<file path="config.mk">
export PLATFORM = asap7
export DESIGN_NAME = pdp8l_iot_seq
export DESIGN_NICKNAME = d
export VERILOG_FILES = /design/src/rtl/pdp8l_iot_pkg.sv /design/src/rtl/pdp8l_iot_seq.sv
export SDC_FILE = /design/constraint.sdc
export NUM_CORES = 1
export LEC_CHECK = 0
export BUFFER_PORTS_ARGS = -buffer_cell BUFx4_ASAP7_75t_R
export CORE_ASPECT_RATIO = 1.5
export CORE_MARGIN = 1.5
export CORE_UTILIZATION = 60
export CORNER = BC
export DETAILED_ROUTE_END_ITERATION = 8
export GPL_TIMING_DRIVEN = 1
export PLACE_DENSITY_LB_ADDON = 0.2
export SLEW_MARGIN = 10
export SYNTH_ARGS = -nofsm -noshare
export SYNTH_HDL_FRONTEND = slang
export SYNTH_SLANG_ARGS = --single-unit
</file>
<file path="constraint.sdc">
# times in ps, capacitances in fF
create_clock -name CLOCK -period 345 [get_ports CLOCK]
set_input_delay 34.5 -clock CLOCK [delete_from_list [all_inputs] [get_ports CLOCK]]
set_output_delay 34.5 -clock CLOCK [all_outputs]
set_load 3 [all_outputs]
</file>
<file path="src/rtl/pdp8l_iot_pkg.sv">
// pdp8l_iot_pkg: register map, RESULT/CMD bit positions, ID constant and FSM encoding
package pdp8l_iot_pkg;
    localparam logic [2:0]  REG_ID      = 3'd0;
    localparam logic [2:0]  REG_CMD     = 3'd1;
    localparam logic [2:0]  REG_RESULT  = 3'd2;
    localparam logic [2:0]  REG_TIMING  = 3'd3;
    localparam logic [31:0] ID_VALUE    = 32'h494F2001;
    localparam logic [31:0] BAD_VALUE   = 32'hDEADBEEF;
    localparam logic [15:0] TIMING_RST  = 16'h0401;
    localparam int          CMD_GO      = 24;
    localparam int          CMD_WAITINT = 25;
    localparam int          RES_SKIP    = 12;
    localparam int          RES_ACCLR   = 13;
    localparam int          RES_INT     = 14;
    localparam int          RES_OVERRUN = 15;
    localparam int          RES_BADOP   = 16;
    localparam int          RES_BUSY    = 30;
    localparam int          RES_DONE    = 31;
    typedef enum logic [2:0] {S_IDLE, S_WAITINT, S_START, S_HOLD, S_STOP, S_GAP} state_t;
endpackage

</file>
<file path="src/rtl/pdp8l_iot_seq.sv">
// pdp8l_iot_seq: ARM-driven PDP-8/L IOT bus sequencer (optional WAITINT state: PDP8L_IOT_WAITINT_EN)
module pdp8l_iot_seq
    import pdp8l_iot_pkg::*;
(
    input  logic        CLOCK,
    input  logic        RESET_N,
    input  logic        CSTEP,
    input  logic        armwrite,
    input  logic [2:0]  armwaddr,
    input  logic [2:0]  armraddr,
    input  logic [31:0] armwdata,
    output logic [31:0] armrdata,
    output logic        iopstart,
    output logic        iopstop,
    output logic [11:0] ioopcode,
    output logic [11:0] cputodev,
    input  logic [11:0] devtocpu,
    input  logic        AC_CLEAR,
    input  logic        IO_SKIP,
    input  logic        INT_RQST,
    output logic        busy
);
`ifdef PDP8L_IOT_WAITINT_EN
    localparam logic [31:0] CMD_MASK = 32'h0100_0000;
`else
    localparam logic [31:0] CMD_MASK = 32'h0300_0000;
`endif
    state_t      state_q, state_d;
    logic [7:0]  cnt_q, cnt_d;
    logic [11:0] op_q, op_d, ac_q, ac_d, res_q, res_d;
    logic [31:0] cmd_q, cmd_d;
    logic [15:0] timing_q, timing_d;
    logic        skip_q, skip_d, acclr_q, acclr_d, ovr_q, ovr_d, badop_q, badop_d, done_q, done_d;
    logic        cmd_wr, go, wi;
    logic [7:0]  hold_n, gap_n;

    // Register writes, FSM next state and the shared HOLD/GAP down-counter
    always_comb begin
        state_d  = state_q;
        cnt_d    = cnt_q;
        op_d     = op_q;
        ac_d     = ac_q;
        res_d    = res_q;
        cmd_d    = cmd_q;
        timing_d = timing_q;
        skip_d   = skip_q;
        acclr_d  = acclr_q;
        ovr_d    = ovr_q;
        badop_d  = badop_q;
        done_d   = done_q;
        cmd_wr   = armwrite && armwaddr == REG_CMD;
        go       = cmd_wr && armwdata[CMD_GO];
        wi       = armwdata[CMD_WAITINT] && !CMD_MASK[CMD_WAITINT];
        hold_n   = timing_q[7:0] == 8'd0 ? 8'd1 : timing_q[7:0];
        gap_n    = timing_q[15:8];
        if (cmd_wr) cmd_d = armwdata & ~CMD_MASK;
        if (armwrite && armwaddr == REG_TIMING) timing_d = armwdata[15:0];
        if (armwrite && armwaddr == REG_RESULT) begin
            done_d = 1'b0;
            ovr_d  = 1'b0;
        end
        if (go && state_q != S_IDLE) ovr_d = 1'b1;
        if (CSTEP) begin
            case (state_q)
                S_IDLE: if (go) begin
                    done_d  = armwdata[11:9] != 3'o6;
                    badop_d = armwdata[11:9] != 3'o6;
                    skip_d  = 1'b0;
                    acclr_d = 1'b0;
                    op_d    = armwdata[11:0];
                    ac_d    = armwdata[23:12];
                    if (armwdata[11:9] == 3'o6) state_d = wi ? S_WAITINT : S_START;
                end
`ifdef PDP8L_IOT_WAITINT_EN
                S_WAITINT: state_d = INT_RQST ? S_START :
                                     (cmd_wr && !armwdata[CMD_GO] && !armwdata[CMD_WAITINT]) ? S_IDLE : S_WAITINT;
`else
                S_WAITINT: state_d = S_START;
`endif
                S_START: begin
                    state_d = S_HOLD;
                    cnt_d   = hold_n;
                end
                S_HOLD: if (cnt_q == 8'd1) begin
                    res_d   = (AC_CLEAR ? 12'd0 : ac_q) | devtocpu;
                    skip_d  = IO_SKIP;
                    acclr_d = AC_CLEAR;
                    state_d = S_STOP;
                end else cnt_d = cnt_q - 8'd1;
                S_STOP: begin
                    state_d = gap_n == 8'd0 ? S_IDLE : S_GAP;
                    done_d  = gap_n == 8'd0 ? 1'b1 : done_d;
                    cnt_d   = gap_n;
                end
                S_GAP: if (cnt_q == 8'd1) begin
                    done_d  = 1'b1;
                    state_d = S_IDLE;
                end else cnt_d = cnt_q - 8'd1;
                default: state_d = S_IDLE;
            endcase
        end
    end

    // State register with synchronous active-low reset; reset aborts any sequence
    always_ff @(posedge CLOCK) begin
        if (!RESET_N) begin
            state_q  <= S_IDLE;
            cnt_q    <= 8'd0;
            op_q     <= 12'd0;
            ac_q     <= 12'd0;
            res_q    <= 12'd0;
            cmd_q    <= 32'd0;
            timing_q <= TIMING_RST;
            skip_q   <= 1'b0;
            acclr_q  <= 1'b0;
            ovr_q    <= 1'b0;
            badop_q  <= 1'b0;
            done_q   <= 1'b0;
        end else begin
            state_q  <= state_d;
            cnt_q    <= cnt_d;
            op_q     <= op_d;
            ac_q     <= ac_d;
            res_q    <= res_d;
            cmd_q    <= cmd_d;
            timing_q <= timing_d;
            skip_q   <= skip_d;
            acclr_q  <= acclr_d;
            ovr_q    <= ovr_d;
            badop_q  <= badop_d;
            done_q   <= done_d;
        end
    end

    // Bus strobes decode straight from state; read mux is combinational on armraddr
    always_comb begin
        busy     = state_q != S_IDLE;
        iopstart = state_q == S_START;
        iopstop  = state_q == S_STOP;
        ioopcode = busy ? op_q : 12'd0;
        cputodev = busy ? ac_q : 12'd0;
        armrdata = armraddr == REG_ID     ? ID_VALUE :
                   armraddr == REG_CMD    ? cmd_q :
                   armraddr == REG_RESULT ? {done_q, busy, 13'd0, badop_q, ovr_q, INT_RQST, acclr_q, skip_q, res_q} :
                   armraddr == REG_TIMING ? {16'd0, timing_q} : BAD_VALUE;
    end
endmodule
</file>
# Yosys cells after proc, flatten, opt, wreduce, memory -nomap -nowiden
# Index checks and enable logic that the tools add are counted.
[op_classes]
addsub = 1
n_eq_ne = 19
muxes = 29
n_bitwise = 1
n_reduce_logical = 19
[op_table]
columns = ["op", "n"]
rows = [
  ["32-bit 2-to-1 mux", 4],
  ["12-bit 2-to-1 mux", 3],
  ["8-bit one-hot mux with 3 select lines", 1],
  ["3-bit by 2-bit equality test with 1-bit output, second input constant", 6],
  ["3-bit one-hot mux with 6 select lines", 1],
  ["8-bit zero test", 2],
  ["8-bit 2-to-1 mux", 2],
  ["3-bit 2-to-1 mux", 5],
  ["12-bit OR", 1],
  ["1-bit 2-to-1 mux", 10],
  ["2-bit inequality test, second input constant", 5],
  ["3-bit by 1-bit equality test with 1-bit output, second input constant", 3],
  ["3-bit equality test, second input constant", 3],
  ["3-bit AND reduction", 3],
  ["8-bit by 1-bit equality test with 1-bit output, second input constant", 1],
  ["8-bit by 1-bit subtractor with 8-bit output, second input constant", 1],
  ["3-bit zero test", 2],
  ["3-bit nonzero test", 2],
  ["1-bit logical AND", 5],
  ["5-bit AND reduction", 1],
  ["1-bit one-hot mux with 2 select lines", 2],
  ["4-bit AND reduction", 1],
  ["2-bit nonzero test", 2],
  ["3-bit inequality test, second input constant", 1],
  ["other kinds (2)", 2],
]
[totals]
reg_bits = 98
out_inout_bits = 59

# Longest topological paths before layout
# Gate-level depths: netlist of the first run.
[depth]
ltp_word = 6
depth_mapped = 7
mapped_depth_nobuf = 6

# Least setup slack after synthesis of the first run
# No wires, ideal clock.
[synth_path]
path_type = "flip-flop to flip-flop"
startpoint = "register cnt_q[3]"
endpoint = "register cnt_q[4]"
t_arrival_ps = 176.5
t_required_ps = 329.8
slack_ps = 153.3
path_stages_with_launch = 7
path_buffers = 1
cell_sequence = "DFFHQNx1 AND4x1 AND5x2 AO21x1 BUFx6f AO21x1 OA211x2"
[synth_via]
elab_chain_cells = 3
elab_cells_between_ends = 6
[synth_rtl]
columns = ["item", "line", "text"]
rows = [
  ["start: declaration", "pdp8l_iot_seq.sv:29", "logic [7:0] cnt_q, cnt_d;"],
  ["start signal: assignment", "pdp8l_iot_seq.sv:121", "cnt_q <= cnt_d;"],
  ["8-bit by 1-bit subtractor with 8-bit output or 8-bit by 1-bit equality test with 1-bit output (tied branches)", "-", ""],
  ["8-bit 2-to-1 mux or 2-bit inequality test (tied branches)", "-", ""],
  ["8-bit one-hot mux with 3 select lines or 3-bit AND reduction (tied branches)", "-", ""],
]
# Parallel ways exist; a longest one is shown, timed or not. The select of a mux whose other input is x is not followed.
# A chain may end at the register's enable or synchronous reset.

# Final worst setup path of the first run
[layout_path]
startpoint = "register state_q[1]"
endpoint = "output armrdata[30]"
[layout_via]
elab_chain_cells = 4
[layout_rtl]
columns = ["item", "line", "text"]
rows = [
  ["start: declaration", "pdp8l_iot_seq.sv:28", "state_t state_q, state_d;"],
  ["start signal: assignment", "pdp8l_iot_seq.sv:120", "state_q <= state_d;"],
  ["3-bit nonzero test", "pdp8l_iot_seq.sv:137", "busy = state_q != S_IDLE;"],
  ["32-bit 2-to-1 mux", "pdp8l_iot_seq.sv:144", "armraddr == REG_RESULT ? {done_q, busy, 13'd0, badop_q, ovr_q, INT_RQST, acclr_q, skip_q, res_q} :"],
  ["32-bit 2-to-1 mux", "pdp8l_iot_seq.sv:143", "armraddr == REG_CMD ? cmd_q :"],
  ["32-bit 2-to-1 mux", "pdp8l_iot_seq.sv:142", "armrdata = armraddr == REG_ID ? ID_VALUE :"],
  ["end: declaration", "pdp8l_iot_seq.sv:12", "output logic [31:0] armrdata,"],
]
# Every way passes these cells.

==> results by group, run 1 <==
STA
  – Worst-Margin Slew: approximately 150 ps
  – Final Hold Fails: 0
  – Final Max Tran Viols: 0
  – Slew margin rel.: between 50 and 60%
  – Max Freq: between 3000 and 4000 MHz
  – Tcrit/Tclk final: 80.3%
  – Worst Skew: around 3.8 ps
  – Crit path time final: ~280 ps
  – Setup Viol. Count Final: 0
  – Unrepaired setup endpoints after global routing: no
  – Setup TNS: 0 ps
  – Post-route setup slack: just under 70 ps

Cells and area
  – Commonest non-fill, non-tap cell in the layout: BUFx4
  – FILL cells: approximately 600
  – # nets final: approximately 720
  – Ant diodes: 0
  – Area delta synth->final: 17.5%
  – Commonest cells after routing, fill and taps aside: BUFx4 (123), DFFHQNx1 (98), OA211x2 (87)
  – Storage element area: around 29 µm²
  – Util after Layout: between 70% and 80%
  – Ratio of cells with drive above 1 in the final layout: 40.6%
  – Area of the multi-input gates: about 40 µm²

Clocking
  – Reg clk slew, reported paths: ~22 ps
  – CTS sink cnt: 98
  – CTS root buf: BUFx4
  – CTS tree: done
  – Later-pin clock latency in the skew report: between 40 and 50 ps
  – Max H-tree Level: 3
  – Post-CTS Setup Bufs: 0
  – TritonCTS Buffers: 9
  – Number of hold buffers added after CTS: 0
  – Buffer depth of the longest clock path: 2
  – CTS resizes: 0

Place
  – Pre-CTS setup slack: approximately 120 ps
  – GP Congestion: ~0.6
  – DP Wirelength: between 1 and 1.5 mm
  – Port Buffer Count: between 100 and 150

Yosys
  – Avg Synthesized Cell Area: roughly 0.13 µm²
  – Syn Inst Count: around 580
  – Net Count, Synth: ~640
  – Main synth FF type: DFFHQNx1
  – Ys async rst share: 0%
  – Synth unique cells: 35
  – Mapped cell area: roughly 74 µm²
  – Synthesized flop and latch total: between 90 and 100
  – Seq/Total Area, Yosys: about two fifths
  – Ys Warns: 1

Route
  – Drt pass-1 iters: 4
  – Via count: between 5000 and 6000
  – Final ANT Viol Nets: 0
  – Post-Route WL: around 1.8 mm
  – DR DRC count: 0
  – Vias per inst: about 7.5
  – Routed length per instance: approximately 2.3 µm
  – Iteration-0 DRC Markers: 228

Die
  – Starting Density: 62.1%
  – Core area: ~120 µm²
  – Die X: 12.1 µm
  – Die ar.: around 200 µm²
  – I/O pin cnt: about 120
  – Row cnt: between 40 and 50
  – Chip Height: between 15 and 20 µm

Global route
  – Pin count of the biggest net entering global routing: a little over 100
  – Vias in the first global route: between 5000 and 6000
  – First-pass GRT wire length: approximately 2.7 mm
  – Congestion Overflow GR: 0
  – Overall global routing resource usage: roughly 10%

Worst setup path
  – Setup crit end kind: primary output
  – Largest fanout on the critical path: 27
  – R2r startpoint: cnt_q[0]
  – Crit path required time: 311 ps
  – Crit. Startpoint: state_q[1]
  – Critical path arrival: 243 ps
  – Nature of the critical path startpoint: register
  – Crit path kind: reg2out

Pwr
  – Leakage: approximately 56 nW
  – Pwr Density: between 9000 and 10000 mW/mm²
  – Peak supply drop: 3.09 mV

Outcome
  – Status: finished clean

Flow run
  – Max-Cap Viols: 0

Worst hold path
  – Hold WC Path Type: in2reg
  – Min-Delay Startpoint: IO_SKIP
## cells in the mapped netlist (6+ instances only)
master,instances,area (µm²)
AND2x2,13,1.14
AND3x1,7,0.612
AND4x1,11,1.12
AO21x1,36,3.15
AO221x1,13,1.90
AOI21x1,7,0.816
BUFx2,41,2.99
DFFHQNx1,98,28.6
INVx1,47,2.06
NAND2x1,82,7.17
NOR2x1,54,4.72
OA211x2,87,10.1
OA21x2,6,0.612
OAI21x1,6,0.700
OR2x2,16,1.40
OR3x1,18,1.57
## through the flow
step	std cells	power [W]	hold WS [ps]	cell area, µm²
3_5_place_dp	751	0.000577	45.1	85.5
6_report	766	0.000798	4.31	87.0
3_3_place_gp	751	0.000576	45.0	85.5
4_1_cts	766	0.000797	4.19	87.0
2_1_floorplan	581	0.000532	39.7	74.1
5_1_grt	766	0.000814	2.62	87.0
## worst paths after layout
kind	endpoint	slack, ps	cells after the start
min	skip_q	4	2
min reg2reg	cnt_q[5]	45	1
max	armrdata[30]	68	5
max reg2reg	res_q[5]	123	5
## routing by layer
metal  global-route usage, %  vias up  wire [µm]
M7                         0        -          0
M3                      21.1      385        891
M5                      3.81        0         87
M1                         -     2182          -
M2                      22.5     3128        618
M4                      3.02       83        155
M6                         0        0          0
## area by class of cell
cell class,count,share of cell area [%]
inverters,50,2.56
flip-flops and latches,98,32.8
clock buffers,12,1.46
clock inverters,3,0.318
well taps,98,3.28
multi-input cells,385,45.4
repair buffers,120,14.1
## report_power, final
part,switching [W],internal [W]
combinational,0.0000554,0.0000595
clock,0.000148,0.0000899
sequential,0.00000843,0.000437
## cells by family (layout without fill, tap and decap cells)
| logic type | count (synthesis) | in the layout | share of synthesized area [%] |
|---|---|---|---|
| and+or+nand+nor | 207 | 207 | 25.4 |
| buffers and inverters | 98 | 185 | 8.03 |
| DFF | 98 | 98 | 38.6 |
| xor gates and xnor gates | 5 | 5 | 1.08 |
| AOI/OAI and AO/OA | 173 | 173 | 26.9 |
## worst max-delay path: stages (launching register included)
cell	delay, ps
DFFHQNx1	56
AND3x1	29
BUFx3	31
NAND2x1	12
AO21x1	18
BUFx4	20
## sequential cells by signal, indices dropped and copies added (netlist names)
name	count
skip_q	1
cmd_q	30
op_q	12
done_q	1
timing_q	16
cnt_q	8
acclr_q	1
state_q	3
badop_q	1
ovr_q	1
ac_q	12
res_q	12
Note: power is estimated with default switching activity, not from simulation.
==> run 2, diff against run 1 <==
--- a/config.mk
+++ b/config.mk
@@ -5,10 +5,11 @@
 export SDC_FILE = /design/constraint.sdc
 export NUM_CORES = 1
 export LEC_CHECK = 0
+export ABC_AREA = 1
 export BUFFER_PORTS_ARGS = -buffer_cell BUFx4_ASAP7_75t_R
 export CORE_ASPECT_RATIO = 1.5
 export CORE_MARGIN = 1.5
-export CORE_UTILIZATION = 60
+export CORE_UTILIZATION = 57
 export CORNER = BC
 export DETAILED_ROUTE_END_ITERATION = 8
 export GPL_TIMING_DRIVEN = 1
==> constraint.sdc (replaced) <==
# times in ps, capacitances in fF
create_clock -name CLOCK -period 284 [get_ports CLOCK]
set_input_delay 28.4 -clock CLOCK [delete_from_list [all_inputs] [get_ports CLOCK]]
set_output_delay 28.4 -clock CLOCK [all_outputs]
set_load 3 [all_outputs]
==> run 2 against run 1 <==
Cell count up 14%. Combinational power up 47%. Clock skew up 0.16 ps. Design area up 10%. Wire length up 4.1%. Largest power group unchanged.
==> results by group, run 2 <==
Cells and area
  – Biggest regs: cmd_q x30, timing_q x16
  – Max reg flops: 30 (unchanged)
  – Ant diodes: 0 (unchanged)
  – Area delta synth->final: 21.4%
  – Register name with the most flops: cmd_q
  – Commonest cells after routing, fill and taps aside: BUFx4 (123), DFFHQNx1 (96), NAND2x1 (83)
  – Final instance area: 95.8 µm² (+10%)
  – Commonest non-fill, non-tap cell in the layout: BUFx4
  – # nets final: 820 (+14%)
  – Ratio of cells with drive above 1 in the final layout: 40.0% (-0.59 points)

Worst setup path
  – Slowest stage delay, CP: 63 ps (+7 ps)
  – Crit path required time: 256 ps (-55 ps)
  – Slowest cell on crit path: DFFHQNx1
  – Setup crit end kind: primary output
  – Crit path kind: reg2out
  – Crit path cell chain: NAND3x2, INVx2, BUFx6f, NOR2x1, BUFx4
  – Largest fanout on the critical path: 18 (-33%)
  – Reg2Reg Setup Slack: 64 ps (-59 ps)
  – Critical path arrival: 246 ps (+3 ps)
  – Nature of the critical path startpoint: register

STA
  – Setup Viol. Count Final: 0 (unchanged)
  – Post-route setup slack: 9.51 ps (-58.3 ps)
  – Setup TNS: 0 ps (unchanged)
  – Worst-Margin Slew: 107 ps (-43.9 ps)
  – Unrepaired setup endpoints after global routing: no
  – Worst Skew: 4.00 ps (+0.159 ps)
  – Max Freq: between 3000 and 4000 MHz
  – Final Hold Fails: 0 (unchanged)
  – Crit path time final: between 200 and 300 ps
  – Final Max Tran Viols: 0 (unchanged)
  – Tcrit/Tclk final: approximately 97%
  – Slew margin rel.: 66.6% (+14 points)

Clocking
  – Later-pin clock latency in the skew report: 51 ps (about the same)
  – Reg clk slew, reported paths: 24 ps (about the same)
  – Post-CTS Setup Bufs: 0 (unchanged)
  – TritonCTS Buffers: 9 (unchanged)
  – Buffer depth of the longest clock path: 2 (unchanged)
  – CTS sink cnt: 98 (unchanged)
  – Max H-tree Level: 3 (unchanged)
  – CTS root buf: BUFx4
  – CTS tree: done

Yosys
  – Synthesized flop and latch total: 98 (unchanged)
  – Mapped cell area: 78.9 µm² (+6.6%)
  – Top cells by count, synth: DFFHQNx1 (98), NAND2x1 (84), INVx1 (83)
  – Synth unique cells: 32 (-8.6%)
  – Top-area cell type share of the netlist area: 36.2% (-2.4 points)
  – Main synth FF type: DFFHQNx1
  – Seq/Total Area, Yosys: 36.2% (-2.4 points)
  – Yosys top cell by area: DFFHQNx1
  – Ys async rst share: 0% (unchanged)
  – Area contributors post-synth: DFFHQNx1 (36%), NAND2x1 (9.3%), OA21x2 (8.9%)
  – Net Count, Synth: 691 (+8.3%)
  – Ys Warns: 1 (unchanged)
  – Syn Inst Count: 634 (+9.1%)
  – Avg Synthesized Cell Area: 0.124 µm² (-2.4%)
  – Top-count cell post-synth: DFFHQNx1

Route
  – Routed M3 length: 969 µm (+8.8%)
  – M2 wire length: 576 µm (-6.8%)
  – Final ANT Viol Nets: 0 (unchanged)
  – Drt pass-1 iters: 4 (unchanged)
  – Vias per inst: 6.89 (-8.6%)
  – Post-Route WL: 1.82 mm (+4.1%)
  – Routed length per instance: 2.09 µm (-8.5%)
  – DR DRC count: 0 (unchanged)
  – Iteration-0 DRC Markers: 121 (-47%)
  – Via count: 6010 (+4.0%)
  – Routed M4 length: 192 µm (+24%)

Pwr
  – Power after layout: 0.00108 W (+35%)
  – Proportion of power drawn by flip-flops and latches: 50.2% (-5.6 points)
  – Leakage: 61.9 nW (+10%)
  – Peak supply drop: 4.54 mV (+47%)
  – Sw frac: 26.8% (+0.25 points)
  – Pwr Density: 11200 mW/mm² (+23%)
  – Pint: 0.000789 W (+35%)
  – Comb power frac: 15.7% (+1.3 points)
  – Clk pwr share: 34.2% (+4.4 points)
  – Sw power: 0.000288 W (+36%)

Global route
  – Congestion Overflow GR: 0 (unchanged)
  – Overall global routing resource usage: 10.0% (-0.37 points)
  – Pin count of the biggest net entering global routing: 52 (-50%)
  – Vias in the first global route: 5809 (+8.9%)
  – First-pass GRT wire length: 2.87 mm (+5.2%)

Die
  – Core area: 134 µm² (+12%)
  – Row cnt: 52 (+6.1%)
  – Starting Density: 58.8% (-3.3 points)
  – Die ar.: 220 µm² (+9.5%)
  – Die X: 12.6 µm (+4.4%)
  – Chip Height: 17.4 µm (+4.8%)
  – I/O pin cnt: 116 (unchanged)

Place
  – Pre-CTS setup slack: 52.1 ps (-68.2 ps)
  – Port Buffer Count: 114 (unchanged)
  – GP Congestion: 0.566 (-3.2%)
  – DP Wirelength: 1.44 mm (+10%)
  – DP Area: 91.2 µm² (+6.6%)

Worst hold path
  – Hold WC Path Type: in2reg

Outcome
  – Status: finished clean

Flow run
  – Max-Cap Viols: 0 (unchanged)
==> run 2: stage by stage <==
step	hold slack (ps)	instances	util [%]
floorplan	33.5	634	-
finish	3.56	872	71.4
global route	2.06	872	71.4
CTS	0.792	866	71.1
global placement	43.7	825	67.9
detailed placement	44.5	825	67.9
==> run 2: area by class of cell <==
cell class,count,area (µm²)
inverters,88,4.01
well taps,104,3.03
multi-input cells,408,42.6
flip-flops and latches,98,28.6
repair buffers,158,15.2
fillers,690,38.4
clock buffers,12,1.71
clock inverters,4,0.671
==> run 2: critical path: cells and delay by family (launching register included) <==
family / cells / cell delay, ps
buf+inv: 3 / 75
simple gates: 2 / 44
flops: 1 / 63
==> run 2: power groups by stage <==
stage	Sequential [W]	Combinational (W)	Clock, W
6_report	0.000541	0.000169	0.000368
3_5_place_dp	0.000562	0.000159	0
2_1_floorplan	0.000561	0.0000969	0
4_1_cts	0.000541	0.000167	0.000367
5_1_grt	0.000541	0.000175	0.000381
3_3_place_gp	0.000562	0.000158	0
==> run 2: per-layer routing <==
metal / vias up / share of wire [%] / global-route usage, %
M1: 2358 / - / -
M2: 3169 / 32 / 19.5
M3: 388 / 53 / 22.4
M4: 93 / 11 / 3.06
M5: 2 / 4.7 / 3.41
M6: 0 / 0 / 0
M7: - / 0 / 0
==> run 2: kinds of logic (layout without fill, tap and decap cells) <==
logic type | count (synthesis) | in the layout | share of synthesized area, %
compound gates | 230 | 230 | 32.0
xor+xnor | 4 | 4 | 0.813
buf+inv | 128 | 262 | 9.90
flops | 98 | 98 | 36.2
simple gates | 174 | 174 | 21.1
==> run 2: path summary, 6_finish.rpt <==
check,to,depth (start not counted),startpoint
setup reg to reg,op_q[8],5,state_q[2]
hold reg to reg,res_q[4],2,res_q[4]
setup / recovery,ioopcode[7],5,state_q[2]
hold / removal,cnt_q[7],4,CSTEP
==> run 2: timing repair <==
item                       4_1_cts  5_1_grt
gates resized for setup          0        2
setup endpoints to repair        0       18
hold endpoints to repair        25        6
hold buffers                    25        6
==> run 3, diff against run 2 <==
--- a/config.mk
+++ b/config.mk
@@ -5,11 +5,11 @@
 export SDC_FILE = /design/constraint.sdc
 export NUM_CORES = 1
 export LEC_CHECK = 0
-export ABC_AREA = 1
+export ABC_AREA = 0
 export BUFFER_PORTS_ARGS = -buffer_cell BUFx4_ASAP7_75t_R
 export CORE_ASPECT_RATIO = 1.5
 export CORE_MARGIN = 1.5
-export CORE_UTILIZATION = 57
+export CORE_UTILIZATION = 56
 export CORNER = BC
 export DETAILED_ROUTE_END_ITERATION = 8
 export GPL_TIMING_DRIVEN = 1
==> run 3 against run 2 <==
Combinational power shrank 15%. Sequential share of layout area grew 2.2 points. Worst setup slack better by 23 ps. Via count fell by 3.4%. Sequential cell count did not move. Critical path depth did not move. Clock skew shrank 0.35 ps. Global-route usage up 0.13 points. Register-to-register slack lost 6 ps. Core utilization shrank 2.2 points. Non-clock buffer count fell by 26. Maximum frequency grew 9.0%.
==> results by group, run 3 (synthesized netlist as in run 1, its figures left out) <==
Clocking
  – CTS root buf: BUFx4
  – Buffer depth of the longest clock path: 2 (unchanged)
  – CTS sink cnt: 98 (unchanged)
  – CTS tree: done
  – TritonCTS Buffers: 9 (unchanged)
  – Max H-tree Level: 3 (unchanged)
  – Later-pin clock latency in the skew report: 50 ps (about the same)
  – Reg clk slew, reported paths: 25 ps (about the same)
  – Post-CTS Setup Bufs: 0 (unchanged)
  – CTS resizes: 0 (unchanged)

STA
  – Max Freq: 3970 MHz (+9.0%)
  – Unrepaired setup endpoints after global routing: no
  – Crit path time final: 252 ps (-22.6 ps)
  – Worst-Margin Slew: 165 ps (+57.9 ps)
  – Setup Viol. Count Final: 0 (unchanged)
  – Tcrit/Tclk final: 88.7% (-7.9 points)
  – Final Hold Fails: 0 (unchanged)
  – Slew margin rel.: 48.5% (-18 points)
  – Setup TNS: 0 ps (unchanged)
  – Worst Skew: 3.65 ps (-0.348 ps)
  – Post-route setup slack: 32.1 ps (+22.6 ps)
  – Final Max Tran Viols: 0 (unchanged)
  – Worst hold slack: 1.81 ps (-1.75 ps)

Die
  – Die ar.: 212 µm² (-3.6%)
  – Die X: 12.4 µm (-1.7%)
  – Starting Density: 57.6% (-1.2 points)
  – I/O pin cnt: 116 (unchanged)
  – Row cnt: 51 (-1.9%)
  – Core area: 129 µm² (-4.1%)
  – Chip Height: 17.1 µm (-1.9%)

Route
  – Drt pass-1 iters: 4 (unchanged)
  – Top Metal Used: M5
  – Via count: 5804 (-3.4%)
  – M2 wire length: 628 µm (+9.0%)
  – Routed length per instance: 2.28 µm (+9.0%)
  – Iteration-0 DRC Markers: 179 (+48%)
  – Routed M3 length: 910 µm (-6.1%)
  – Vias per inst: 7.41 (+7.5%)
  – Final ANT Viol Nets: 0 (unchanged)
  – Post-Route WL: 1.79 mm (-2.1%)
  – DR DRC count: 0 (unchanged)
  – Routed M4 length: 151 µm (-21%)

Cells and area
  – Commonest non-fill, non-tap cell in the layout: BUFx4
  – Commonest cells after routing, fill and taps aside: BUFx4 (123), DFFHQNx1 (98), OA211x2 (87)
  – # nets final: 733 (-11%)
  – Biggest regs: cmd_q x30, timing_q x16
  – Max reg flops: 30 (unchanged)
  – Ratio of cells with drive above 1 in the final layout: 41.7% (+1.7 points)
  – Area delta synth->final: 20.2%
  – Ant diodes: 0 (unchanged)
  – Register name with the most flops: cmd_q

Worst setup path
  – Slowest stage delay, CP: 57 ps (-7 ps)
  – Setup crit end kind: primary output
  – Critical path's top delay family: flip-flops
  – R2r startpoint: cnt_q[0]
  – Crit. Startpoint: state_q[1]
  – Crit path required time: 256 ps (about the same)
  – Slowest cell on crit path: DFFHQNx1
  – Crit path kind: reg2out
  – Critical path arrival: 224 ps (-23 ps)
  – Nature of the critical path startpoint: register
  – Crit path cell chain: AND3x1, BUFx3, NAND2x1, AO21x1, BUFx4
  – Largest fanout on the critical path: 14 (-4)
  – Crit path buffers/inverters: 2 (-1)

Place
  – GP Congestion: 0.576 (+1.8%)
  – Pre-CTS setup slack: 60.5 ps (+8.41 ps)
  – DP Wirelength: 1.34 mm (-7.5%)
  – Port Buffer Count: 114 (unchanged)

Pwr
  – Leakage: 57.7 nW (-6.7%)
  – Sw frac: 25.7% (-1.1 points)
  – Pint: 0.000796 W (+0.88%)
  – Proportion of power drawn by flip-flops and latches: 50.5% (+0.3 points)
  – Clk pwr share: 36.2% (+2.0 points)
  – Comb power frac: 13.3% (-2.4 points)
  – Sw power: 0.000275 W (-4.5%)
  – Pwr Density: 12000 mW/mm² (+7.0%)
  – Peak supply drop: 3.91 mV (-14%)

Global route
  – Vias in the first global route: 5334 (-8.2%)
  – Overall global routing resource usage: 10.1% (+0.13 points)
  – Pin count of the biggest net entering global routing: 103 (+98%)
  – Congestion Overflow GR: 0 (unchanged)
  – First-pass GRT wire length: 2.74 mm (-4.4%)

Worst hold path
  – Hold WC Path Type: in2reg
  – Min-Delay Startpoint: armwdata[19]

Flow run
  – Max-Cap Viols: 0 (unchanged)

Outcome
  – Status: finished clean
==> run 3: cell types whose count changed in the layout (fill, tap and decap cells not counted), sizes merged, moves of 8 or more <==
cell / change
OAI21: -13
INV: -38
AOI21: -46
OA21: -63
AO32: -9
OR3: +17
AO221: +8
OR2: +16
AND4: +11
BUF: -26
OA211: +57
==> run 3: cell type report <==
class	count	area (µm²)
clock inverters	4	0.642
fillers	700	39.6
repair buffers	132	13.2
multi-input cells	385	39.5
flip-flops and latches	98	28.6
well taps	102	2.97
inverters	50	2.23
clock buffers	12	1.91
==> run 3: final timing paths <==
kind                        to  slack (ps)  depth (start not counted)
hold / removal         ac_q[7]           2                          2
setup reg to reg      res_q[0]          58                          5
hold reg to reg       cnt_q[5]          47                          1
setup / recovery  armrdata[30]          32                          5
==> run 3: power by group through the flow <==
stage               logic (W)  clock network, W  registers [W]
detailed placement   0.000139                 0       0.000562
floorplan           0.0000851                 0       0.000561
global route         0.000148          0.000402       0.000542
global placement     0.000138                 0       0.000562
CTS                  0.000140          0.000389       0.000541
finish               0.000143          0.000387       0.000541
==> run 3: metrics by stage <==
stage / power [W] / utilization [%] / instances / instance area, µm²
floorplan: 0.000646 / - / 581 / 74.1
global placement: 0.000701 / 66.8 / 759 / 85.9
detailed placement: 0.000702 / 66.8 / 759 / 85.9
CTS: 0.00107 / 68.8 / 776 / 88.5
global route: 0.00109 / 69.2 / 783 / 89.0
finish: 0.00107 / 69.2 / 783 / 89.0
==> run 3: what timing repair did <==
action | in CTS | in global routing
hold endpoints to repair | 1 | 7
hold buffers | 1 | 7
endpoints found under the setup margin | 0 | 0
==> run 3: layer usage <==
metal / global-route usage, % / vias to the layer above
M7: 0 / -
M6: 0 / 0
M5: 3.71 / 0
M4: 2.89 / 85
M3: 21.1 / 365
M2: 21.6 / 3147
M1: - / 2207
